<file path="src/rtl/cube_arbiter.sv">
// cube_arbiter: round-robin sharing of one cube-root unit between N_REQ
// requesters, with start and run watchdogs that abort a hung unit.
module cube_arbiter #(
  parameter int N_REQ     = 4,
  parameter int W         = 8,
  parameter int BUSY_WAIT = 4,
  parameter int TIMEOUT   = 1023
) (
  input  logic               clk_i,
  input  logic               rst_i,
  input  logic [N_REQ-1:0]   req_i,
  input  logic [N_REQ*W-1:0] x_bi,
  output logic [N_REQ-1:0]   ack_o,
  output logic [N_REQ-1:0]   done_o,
  output logic [W-1:0]       y_bo,
  output logic               err_o,
  output logic               busy_o,
  output logic               cube_start_o,
  output logic [W-1:0]       cube_x_bo,
  input  logic               cube_busy_i,
  input  logic [W-1:0]       cube_y_bi
);

  localparam int IW   = (N_REQ > 1) ? $clog2(N_REQ) : 1;
  localparam int CMAX = (TIMEOUT > BUSY_WAIT) ? TIMEOUT : BUSY_WAIT;
  localparam int CW   = $clog2(CMAX + 1);
  localparam logic [CW-1:0] BW_LAST = CW'(BUSY_WAIT - 1);
  localparam logic [CW-1:0] TO_LAST = CW'(TIMEOUT - 1);
  localparam logic [N_REQ-1:0] ONE = N_REQ'(1);
  localparam logic [IW-1:0] LAST = IW'(N_REQ - 1);

  typedef enum logic [1:0] {
    IDLE,
    START,
    RUN,
    DONE
  } state_t;

  state_t        state;
  logic [IW-1:0] rr;
  logic [IW-1:0] g;
  logic [CW-1:0] cnt;
  logic [IW-1:0] pick;
  logic          pick_ok;
  logic [IW-1:0] rr_nxt;
  logic [IW-1:0] idx [N_REQ];

  // Walk downward so the lowest offset from rr wins.
  always_comb begin
    pick_ok = 1'b0;
    pick    = '0;
    for (int o = 0; o < N_REQ; o++) begin
      idx[o] = IW'((int'(rr) + o) % N_REQ);
    end
    for (int o = N_REQ - 1; o >= 0; o--) begin
      if (req_i[idx[o]]) begin
        pick_ok = 1'b1;
        pick    = idx[o];
      end
    end
  end

  assign rr_nxt = (pick == LAST) ? '0 : pick + 1'b1;

  always_ff @(posedge clk_i or negedge rst_i) begin
    if (!rst_i) begin
      state        <= IDLE;
      rr           <= '0;
      g            <= '0;
      cnt          <= '0;
      ack_o        <= '0;
      done_o       <= '0;
      y_bo         <= '0;
      err_o        <= 1'b0;
      busy_o       <= 1'b0;
      cube_start_o <= 1'b0;
      cube_x_bo    <= '0;
    end else begin
      ack_o  <= '0;
      done_o <= '0;
      err_o  <= 1'b0;
      unique case (state)
        IDLE: begin
          if (pick_ok) begin
            g            <= pick;
            cube_x_bo    <= x_bi[int'(pick)*W +: W];
            ack_o        <= ONE << pick;
            cube_start_o <= 1'b1;
            busy_o       <= 1'b1;
            rr           <= rr_nxt;
            cnt          <= '0;
            state        <= START;
          end
        end
        START: begin
          if (cube_busy_i) begin
            cube_start_o <= 1'b0;
            cnt          <= '0;
            state        <= RUN;
          end else if (cnt == BW_LAST) begin
            done_o       <= ONE << g;
            err_o        <= 1'b1;
            y_bo         <= '0;
            cube_start_o <= 1'b0;
            state        <= DONE;
          end else begin
            cnt <= cnt + 1'b1;
          end
        end
        RUN: begin
          if (!cube_busy_i) begin
            y_bo   <= cube_y_bi;
            done_o <= ONE << g;
            state  <= DONE;
          end else if (cnt == TO_LAST) begin
            done_o       <= ONE << g;
            err_o        <= 1'b1;
            y_bo         <= '0;
            cube_start_o <= 1'b0;
            state        <= DONE;
          end else begin
            cnt <= cnt + 1'b1;
          end
        end
        DONE: begin
          busy_o <= 1'b0;
          state  <= IDLE;
        end
        default: state <= IDLE;
      endcase
    end
  end

endmodule

</file>
<file path="config.mk">
export PLATFORM = asap7
export DESIGN_NAME = cube_arbiter
export DESIGN_NICKNAME = d
export VERILOG_FILES = /design/src/rtl/cube_arbiter.sv
export SDC_FILE = /design/constraint.sdc
export NUM_CORES = 1
export LEC_CHECK = 0
export BUFFER_PORTS_ARGS = -buffer_cell BUFx2_ASAP7_75t_R
export CAP_MARGIN = 40
export CORE_MARGIN = 2
export CORE_UTILIZATION = 45
export CORNER = BC
export CTS_CLUSTER_DIAMETER = 40
export DETAILED_ROUTE_END_ITERATION = 6
export GPL_TIMING_DRIVEN = 0
export PLACE_DENSITY_LB_ADDON = 0.12
export SLEW_MARGIN = 0
export SYNTH_ARGS = -nofsm -noshare
export SYNTH_HDL_FRONTEND = slang
export SYNTH_SLANG_ARGS = --single-unit
</file>
<file path="constraint.sdc">
# times in ps, capacitances in fF
create_clock -name clk_i -period 485 [get_ports clk_i]
set_input_delay 97 -clock clk_i [delete_from_list [all_inputs] [get_ports clk_i]]
set_output_delay 97 -clock clk_i [all_outputs]
set_load 1 [all_outputs]
</file>
### After elaboration in Yosys (flattened, before gate mapping)

Index checks and enable logic that the tools add are counted.

* register bits: 43

* $add $sub $neg: 5
* order comparisons: 4
* equality and inequality tests: 15
* shift-type cells: 3
* mux-type cells: 53
* reductions and logical operators: 10

Operators by type and width (number)
* 2-to-1 mux 10 bit: 5
* 2-to-1 mux 8 bit: 4
* indexed part select 32 x 6 -> 8 bit: 1
* one-hot mux 10 bit (3 select lines): 1
* 2-to-1 mux 4 bit: 6
* 2-to-1 mux 2 bit: 10
* 2-to-1 mux 1 bit: 17
* one-hot mux 8 bit (2 select lines): 1
* less-than comparator 2 x 3 -> 1 bit (second input constant): 4
* inequality test 2 bit (second input constant): 6
* adder 10 x 1 -> 10 bit (second input constant): 1
* == test 10 bit (second input constant): 1
* == test 10 x 2 -> 1 bit (second input constant): 1
* AND reduction 5 bit: 2
* inequality test 3 bit (second input constant): 3
* binary-select mux 1 bit (select 2 bit): 4
* one-hot mux 2 bit (4 select lines): 1
* one-hot mux 4 bit (2 select lines): 1
* left shift 1 x 2 -> 4 bit (first input constant): 2
* == test 2 bit (second input constant): 3
* adder 2 x 1 -> 2 bit (second input constant): 2
* adder 2 bit (second input constant): 2
* one-hot mux 1 bit (2 select lines): 2
* AND reduction 2 bit: 2
* 7 further kinds: 8

### Depth between registers and ports, before layout

Gate-level depths: netlist of the first run.

* depth after elaboration: 10
* gate-level depth with buffers: 8
* depth with buffers taken out: 5

### Worst setup path before layout of the first run

Ideal clock, no wire load.

* path type: in2reg
* start: input req_i[3]
* end: register cube_x_bo[5]
* setup time: 5.9 ps
* arrival: 230.9 ps
* required time: 479.1 ps
* setup slack: 248.2 ps
* cell stages on the path: 6
* buffers on the path: 1
* cell sequence: OAI21x1 -> AO221x1 -> BUFx2 -> OA211x2 -> OR4x1 -> OA211x2

* longest elaborated chain between the ends: 7
* elaborated cells between the ends (all ways): 18
* those cells by class: shift: 1; mux: 16; reduce/logical: 1

Ends and longest elaborated chain
* start, declared: line 11 `input logic [N_REQ-1:0] req_i,`
* binary-select mux 1 bit (select 2 bit): line 56 `if (req_i[idx[o]]) begin`
* 2-to-1 mux 1 bit (not written as such): line 56
* 2-to-1 mux 2 bit / 2-to-1 mux 1 bit (equally long branches) (4 in series): line 56
* indexed part select 32 x 6 -> 8 bit / AND reduction 2 bit (equally long branches)
* end signal, assigned: line 86 `cube_x_bo <= x_bi[int'(pick)*W +: W];`
* end, declared: line 19 `output logic [W-1:0] cube_x_bo,`

Several ways; a longest one is shown, not always the timed one. The select of a mux whose other input is x is not followed.
A chain may end at the register's enable or synchronous reset.

### Worst setup path after layout of the first run

* start: input req_i[0]
* end: register cube_x_bo[0]

The elaborated chain is that of the path after synthesis.

==> flow_summary.yaml, run 1 <==
status:
  status: "finished clean"
finish:
  diodes: 0
  finish.utilization_pct: 58.7
  fin_nets: 442
  final_common_cell: "BUFx2"
  layout_common_cells: "85 x BUFx2, 44 x INVx1, 43 x DFFASRHQNx1, 43 x TIEHIx1, 34 x OA211x2"
  final_cells: 462
  layout-drive-gt1-share_pct: 43.4
  nFillCells: 487
  area_growth_pct: 25.6
critical_path:
  cpMostUsedCell: "BUFx2"
  crit_required_ps: 511
  cp_top_family: "simple AND/OR/NAND/NOR gates"
  slowest_delay_ps: 38
  crit_path_top_delay_cell: "OR4x2"
  start_kind: "input port"
  cp_max_fo: 10
  path_cells: "BUFx2, OR4x2, AND3x1, BUFx2, NAND2x2, OA211x2"
  path_buf_inv: 2
  path_class: "in2reg"
  arrival_ps: 257
  critical_path.endpoint_type: "flop"
sta:
  holdWs_ps: 42.9
  clock_skew_ps: 4.11
  setup_viol: 0
  worst_slew_pin_slew_ps: 144
  grt_setup_unrepaired: "false"
  setup_tns_ps: 0
  relSlewSlack_pct: 55.0
  finalHoldViolations: 0
  fin_crit_sh_pct: 47.5
  slew_violations: 0
  fin_crit_ps: 230
  max_freq_mhz: 4340
clock_tree:
  clkSinkCount: 43
  tritoncts: "done"
  ctsHtreeMaxLevel: 2
  cts_hold_buffers: 0
  clk_path_buf_depth: 2
  root_buffer: "BUFx2"
  cts_buffers: 5
  cts.repair.resized: 0
  path_clk_slew_ps: 29
  cts_setup_buffers: 0
  insertion_delay_ps: 41
routing:
  wl_um: 804
  ant_nets: 0
  via_count: 2923
  drt-initial-drc-count: 46
  dr.pass1.iters: 4
  drc: 0
  avgViaCountPerCell: 6.33
  wl_per_cell_um: 1.74
grt:
  grt_max_degree: 44
  grt_pass1_wl_um: 1330
  globalRoute.totalOverflow: 0
  globalRouteTotalUtil_pct: 5.68
  grt_pass1_vias: 2745
yosys:
  ys.warnings.count: 1
  syn_area_per_cell_um2: 0.138
  netlist_area_um2: 37.8
  ys_ff_latch: 43
  syn_inst: 273
  ys_seq_area_share_pct: 43.1
  yosysUniqueCellTypes: 39
die:
  die-area_um2: 173
  die_h_um: 13.2
  coreArea_um2: 80.8
  start_util_pct: 46.8
  dieWidth_um: 13.2
  io_pins: 74
  rows: 33
hold_path:
  hp-class: "reg2reg"
pwr:
  ir_drop_mv: 2.80
  p_total_mw: 0.658
  powerDensity_nw_per_um2: 13900
  leakage_nw: 23.5
placement:
  dp.final_hpwl_um: 637
  gp_congestion: 0.541
  dp.cells: 454
  portBuffers: 73
job:
  maxCapViolations: 0
==> registers in the layout, summed over array words and instances, names as in the netlist <==
register,flops
rr,2
busy_o,1
done_o,4
cube_x_bo,8
cnt,10
y_bo,8
ack_o,4
g,2
cube_start_o,1
state,2
err_o,1
==> cells by family after synthesis <==
group | share of synthesized area (%)
other | 0.116
xor gates and xnor gates | 1.27
buffers and inverters | 9.41
AOI/OAI and AO/OA | 25.5
and+or+nand+nor | 20.6
DFF | 43.1
==> synth_stat cells, drive strengths merged <==
| library cell | n | area share, % |
|---|---|---|
| NOR2 | 4 | 0.93 |
| BUF | 14 | 4.2 |
| NAND2 | 8 | 2.3 |
| AND4 | 2 | 0.54 |
| OR3 | 8 | 2.2 |
| OR2 | 12 | 2.8 |
| TIEHI | 1 | 0.12 |
| XOR2 | 2 | 0.85 |
| OAI21 | 4 | 1.2 |
| DFFASRHQN | 43 | 43 |
| NAND3 | 2 | 0.85 |
| AO22 | 1 | 0.35 |
| OAI22 | 1 | 0.39 |
| OR5 | 1 | 0.31 |
| OA221 | 1 | 0.62 |
| OA211 | 34 | 10 |
| AOI21 | 5 | 1.5 |
| AO32 | 1 | 0.31 |
| AO221 | 2 | 0.77 |
| AO21 | 31 | 7.2 |
| OA21 | 4 | 1.1 |
| AND2 | 6 | 1.4 |
| OR4 | 14 | 3.9 |
| AND3 | 23 | 5.5 |
| XNOR2 | 1 | 0.42 |
| OA22 | 1 | 0.39 |
| INV | 45 | 5.2 |
| AOI221 | 2 | 1.1 |
==> through the flow <==
step                area (um^2)  setup slack, ps
finish                     47.5              255
global route               47.5              250
detailed placement         46.9              215
floorplan                  39.6              248
CTS                        47.5              256
global placement           46.9              215
==> worst reg2reg max path, stage by stage, from the launching register on <==
cell         delay (ps)
DFFASRHQNx1          60
INVx1                28
AOI221x1             38
OA21x2               31
BUFx3                21
AND2x2               23
AOI21x1              10
==> worst paths after layout <==
kind	startpoint	endpoint	slack, ps	cells past startpoint
worst max-delay path	req_i[0]	cube_x_bo[0]$_DFFE_PN0P_	255	6
worst min-delay path	g[1]$_DFFE_PN0P_	done_o[1]$_DFF_PN0_	43	1
worst max register to register	rr[1]$_DFFE_PN0P_	rr[0]$_DFFE_PN0P_	261	6
worst min register to register	g[1]$_DFFE_PN0P_	done_o[1]$_DFF_PN0_	43	1
max in group asynchronous	rst_i	rr[1]$_DFFE_PN0P_	376	1
min in group asynchronous	rst_i	cube_x_bo[5]$_DFFE_PN0P_	77	1
==> per-layer routing <==
metal	vias up	wire length (um)	track usage, %
M1	1163	-	-
M2	1557	325	12.7
M3	152	345	10.2
M4	51	70	2.25
M5	0	63	2.88
M6	0	0	0
M7	-	0	0
==> cell type report <==
class / count / area [um^2] / area share, %
multi-input cells: 170 / 17.9 / 37.7
flip-flops and latches: 43 / 16.3 / 34.3
repair buffers: 73 / 5.32 / 11.2
inverters: 45 / 1.98 / 4.18
well taps: 66 / 1.92 / 4.05
tie cells: 43 / 1.88 / 3.96
plain buffers: 14 / 1.57 / 3.32
clock buffers: 6 / 0.437 / 0.921
clock inverters: 2 / 0.146 / 0.307
==> power breakdown <==
group / switching (mW) / internal, mW / leakage [nW] / total, mW
registers: 0.0207 / 0.177 / 4.76 / 0.198
clock network: 0.0436 / 0.0190 / 0.359 / 0.0626
logic: 0.193 / 0.204 / 18.4 / 0.398
No activity file was read; power rests on OpenSTA's default activity.
==> run 2, diff against run 1 <==
Clock period 485 ps to 210 ps, I/O delays scaled along.
==> run 2 against run 1 <==
  * First-iteration DRC count increased by 33%
  * Final cell count rose by 3.2%
  * Combinational power up 140%
  * Clock power is 130% higher
  * Setup slack got worse by 250 ps
  * Clock skew increased by 0.25 ps
  * Via count grew 1.7%
  * Flip-flop and latch count is the same
  * Die area unchanged
  * Core utilization increased by 1.9 points
  * Sequential power rose by 130%
  * Count of clock-buffer cells in the layout stayed put
  * Largest cell class unchanged
  * Highest routed layer unchanged
==> flow_summary.yaml, run 2 (synthesis results as in run 1) <==
status:
  status: "finished clean"
critical_path:
  cp-startpoint: "cnt[8]$_DFFE_PN0P_"
  path_class: "reg2reg"
  reg2reg_depth: 5
  start_kind: "flop"
  rr_endpoint: "done_o[0]$_DFF_PN0_"
  arrival_ps: 234
  cp_max_fo: 9
  r2r-start: "cnt[8]$_DFFE_PN0P_"
  r2r_slack_ps: 3
  critical_path.endpoint_type: "flop"
  crit_required_ps: 237
finish:
  layout-drive-gt1-share_pct: 45.7
  reg_top3: "cnt: 10 flops, cube_x_bo: 8 flops, y_bo: 8 flops"
  area_growth_pct: 29.6
  top_register: "cnt"
  largest_register_ffs: 10
  diodes: 0
  finish.utilization_pct: 60.6
  fin_nets: 457
  fin_area_um2: 49.0
  final_common_cell: "BUFx2"
  layout_common_cells: "83 x BUFx2, 43 x INVx1, 43 x DFFASRHQNx1, 43 x TIEHIx1, 34 x OA211x2"
clock_tree:
  insertion_delay_ps: 41
  clkSinkCount: 43
  cts_buffers: 5
  clk_path_buf_depth: 2
  ctsHtreeMaxLevel: 2
  path_clk_slew_ps: 29
  cts_hold_buffers: 0
  root_buffer: "BUFx2"
  tritoncts: "done"
pwr:
  ir_drop_mv: 6.86
  leakage_nw: 25.6
  powerDensity_nw_per_um2: 31900
routing:
  ant_nets: 0
  via_count: 2974
  wl_um: 823
  dr.pass1.iters: 4
  wl_per_cell_um: 1.73
  drc: 0
  avgViaCountPerCell: 6.23
  drt-initial-drc-count: 61
grt:
  grt_max_degree: 44
  globalRouteTotalUtil_pct: 5.78
  grt_pass1_vias: 2809
  globalRoute.totalOverflow: 0
  grt_pass1_wl_um: 1350
sta:
  fin_crit_ps: 207
  fin_ws_ps: 3.11
  setup_tns_ps: 0
  relSlewSlack_pct: 54.9
  slew_violations: 0
  clock_skew_ps: 4.36
  setup_viol: 0
  finalHoldViolations: 0
  fin_crit_sh_pct: 98.5
  holdWs_ps: 11.5
  worst_slew_pin_slew_ps: 144
  max_freq_mhz: 4830
  grt_setup_unrepaired: "false"
placement:
  dp.final_hpwl_um: 637
  pre_cts_slack_ps: -5.39
  gp_congestion: 0.541
  place_area_um2: 46.9
  portBuffers: 73
die:
  io_pins: 74
  dieWidth_um: 13.2
  start_util_pct: 46.8
  rows: 33
  coreArea_um2: 80.8
  die-area_um2: 173
  die_h_um: 13.2
hold_path:
  hp-class: "in2reg"
  hold_start: "cube_y_bi[6]"
  worstHoldEndpoint: "y_bo[6]$_DFFE_PN0P_"
  worstHoldPathCells: 2
job:
  maxCapViolations: 0
==> run 2: layout make-up <==
class / instances / area [um^2]
Fill cell: 481 / 31.8
Multi-Input combinational cell: 171 / 18.0
Sequential cell: 43 / 16.3
Timing Repair Buffer: 90 / 6.93
Inverter: 45 / 2.00
Tap cell: 66 / 1.92
Tie cell: 43 / 1.88
Buffer: 11 / 1.37
Clock buffer: 6 / 0.437
Clock inverter: 2 / 0.146
==> run 2: per-stage QoR <==
| step | power (mW) | instances |
|---|---|---|
| floorplan | 1.20 | 315 |
| global placement | 1.38 | 454 |
| detailed placement | 1.39 | 454 |
| CTS | 1.56 | 469 |
| global route | 1.63 | 477 |
| finish | 1.56 | 477 |
==> run 2: where the power goes <==
| group | total [mW] | leakage (nW) | switching, mW | internal, mW |
|---|---|---|---|---|
| Sequential | 0.454 | 4.76 | 0.0451 | 0.409 |
| Clock | 0.144 | 0.359 | 0.100 | 0.0438 |
| Combinational | 0.966 | 20.5 | 0.461 | 0.506 |
==> run 2: layer usage <==
metal	global-route usage [%]	vias up	wire [um]
M1	-	1194	-
M2	12.7	1561	330
M3	10.6	168	357
M4	2.20	51	72
M5	2.88	0	63
M6	0	0	0
M7	0	-	0
==> run 2: how the worst max path moves through the flow <==
| stage | slack, ps | depth (start not counted) | endpoint |
|---|---|---|---|
| finish | 3 | 5 | done_o[0]$_DFF_PN0_ |
| CTS | 0.5 | 6 | done_o[0]$_DFF_PN0_ |
| floorplan | 8 | 6 | done_o[0]$_DFF_PN0_ |
| global placement | -5 | 6 | ack_o[3]$_DFF_PN0_ |
| global route | 0.5 | 5 | done_o[0]$_DFF_PN0_ |
| detailed placement | -5 | 6 | ack_o[3]$_DFF_PN0_ |
==> run 2: critical path, stage by stage (launching register included) <==
cell and delay [ps]:
DFFASRHQNx1 56, OR4x1 30, OR4x1 33, OA22x2 32, NAND2x2 17, AND3x2 22
==> run 2: repair_timing <==
action                     in CTS  in global routing
resized for setup               2                  2
pin swaps                       2                  4
setup buffers                   9                  8
setup endpoints to repair      17                 12
cloned                          0                  1
==> run 3, diff against run 2 <==
Settings changed: SETUP_SLACK_MARGIN set to 40.0.
==> run 3 against run 2 <==
  * Combinational power increased by 15%
  * Sequential power hardly changed
  * Core utilization rose by 3.5 points
  * Maximum frequency up 0.84%
  * Non-clock buffer count rose by 19
  * Final area rose by 5.8%
  * Final cell count is 4.0% higher
  * Via count increased by 6.6%
  * Sequential share of layout area decreased by 1.8 points
  * Flip-flop and latch count unchanged
  * Critical path depth grew 2
  * Critical endpoint is now cube_x_bo[6]$_DFFE_PN0P_
==> flow_summary.yaml, run 3 (synthesis results as in run 1) <==
grt:
  grt_use_m2_pct: 13.5
  use_m3_pct: 11.3
  grt_pass1_wl_um: 1410
  use_m4_pct: 2.02
  grt_pass1_vias: 2826
  busiest_layer: "M2"
  globalRouteTotalUtil_pct: 6.03
  globalRoute.totalOverflow: 0
  grt_max_degree: 44
finish:
  finish.utilization_pct: 64.1
  fin_nets: 476
  layout_common_cells: "81 x BUFx2, 43 x DFFASRHQNx1, 43 x TIEHIx1"
  nFillCells: 491
  reg_top3: "cnt: 10 flops, cube_x_bo: 8 flops, y_bo: 8 flops"
  area_growth_pct: 37.1
  layout-drive-gt1-share_pct: 50.0
  fin_area_um2: 51.8
  final_common_cell: "BUFx2"
  diodes: 0
  largest_register_ffs: 10
  top_register: "cnt"
die:
  io_pins: 74
  start_util_pct: 46.8
  die_h_um: 13.2
  coreArea_um2: 80.8
  dieWidth_um: 13.2
  die-area_um2: 173
  rows: 33
routing:
  drc: 0
  ant_nets: 0
  drt-initial-drc-count: 123
  via_count: 3169
  wl_um: 897
  wl_m4_um: 81
  dr.pass1.iters: 3
  drt-m2-wl_um: 345
  wl_m3_um: 415
  wl_per_cell_um: 1.81
  avgViaCountPerCell: 6.39
critical_path:
  reg2reg_depth: 7
  cp-startpoint: "rr[1]$_DFFE_PN0P_"
  arrival_ps: 244
  r2r_slack_ps: 5
  rr_endpoint: "cube_x_bo[6]$_DFFE_PN0P_"
  critical_path.endpoint_type: "flop"
  path_class: "reg2reg"
  r2r-start: "rr[1]$_DFFE_PN0P_"
  cp_max_fo: 5
  start_kind: "flop"
  crit_required_ps: 248
status:
  status: "finished clean"
sta:
  finalHoldViolations: 0
  fin_ws_ps: 4.83
  clock_skew_ps: 3.58
  fin_crit_sh_pct: 97.7
  max_freq_mhz: 4870
  grt_setup_unrepaired: "true"
  setup_tns_ps: 0
  slew_violations: 0
  relSlewSlack_pct: 53.7
  worst_slew_pin_slew_ps: 148
  setup_viol: 0
  fin_crit_ps: 205
clock_tree:
  insertion_delay_ps: 40
  tritoncts: "done"
  clk_path_buf_depth: 2
  cts_hold_buffers: 0
  cts_buffers: 5
  ctsHtreeMaxLevel: 2
  clkSinkCount: 43
  path_clk_slew_ps: 30
  root_buffer: "BUFx2"
placement:
  gp_congestion: 0.532
  place_area_um2: 47.3
  portBuffers: 73
  dp.final_hpwl_um: 659
  pre_cts_slack_ps: -1.60
pwr:
  p_total_mw: 1.71
  ir_drop_mv: 7.69
  leakage_nw: 29.0
  powerDensity_nw_per_um2: 33000
hold_path:
  worstHoldEndpoint: "y_bo[4]$_DFFE_PN0P_"
  hold_start: "cube_y_bi[4]"
  hp-class: "in2reg"
  worstHoldPathCells: 2
job:
  maxCapViolations: 0
-- run 3: cell types whose count changed in the layout (fill, tap and decap cells not counted), sizes merged --
cell,delta
BUF,+19
-- run 3: how the worst max path moves through the flow --
stage | to | slack [ps] | depth (start not counted)
6_report | cube_x_bo[6]$_DFFE_PN0P_ | 5 | 7
5_1_grt | cube_x_bo[6]$_DFFE_PN0P_ | 0.5 | 7
4_1_cts | done_o[0]$_DFF_PN0_ | 6 | 6
3_5_place_dp | done_o[1]$_DFF_PN0_ | -2 | 6
3_3_place_gp | done_o[3]$_DFF_PN0_ | -1 | 6
2_1_floorplan | done_o[0]$_DFF_PN0_ | 10 | 6
-- run 3: routing by layer --
| layer | vias up | part of all wire, % |
|---|---|---|
| M1 | 1232 | - |
| M2 | 1694 | 38 |
| M3 | 192 | 46 |
| M4 | 51 | 9.0 |
| M5 | 0 | 6.1 |
| M6 | 0 | 0 |
| M7 | - | 0 |
-- run 3: critical path, stage by stage, from the launching register on --
cell	delay, ps
DFFASRHQNx1	56
BUFx3	21
AND3x1	11
AO221x1	21
AO21x2	22
BUFx6f	16
OR4x1	27
OA211x2	26
-- run 3: where the power goes --
group          total (mW)  internal, mW  leakage, nW  switching [mW]
Combinational        1.11         0.602         23.9           0.511
Clock               0.147        0.0439        0.359           0.103
Sequential          0.452         0.409         4.76          0.0433
Total                1.71          1.05         29.0           0.657
-- run 3: what timing repair did --
item / 4_1_cts / 5_1_grt
cloned: 3 / 0
endpoints found under the setup margin: 41 / 42
pin swaps: 15 / 11
setup buffers: 23 / 8
gates resized for setup: 13 / 12
-- run 3: area by class of cell --
class	count	area [um^2]	share of cell area, %
timing repair buffer	106	8.62	16.6
sequential	43	16.3	31.5
tap	66	1.92	3.71
clock buffer	6	0.437	0.844
inverter	45	2.10	4.05
multi-input combinational	171	18.5	35.7
tie	43	1.88	3.63
clock inverter	2	0.146	0.281
buffer	14	1.90	3.66
-- run 3: per-stage QoR --
step / hold WS (ps) / instances
finish: 11.1 / 496
global placement: 44.4 / 454
global route: 8.38 / 496
floorplan: 25.1 / 315
CTS: 10.4 / 488
detailed placement: 45.6 / 454
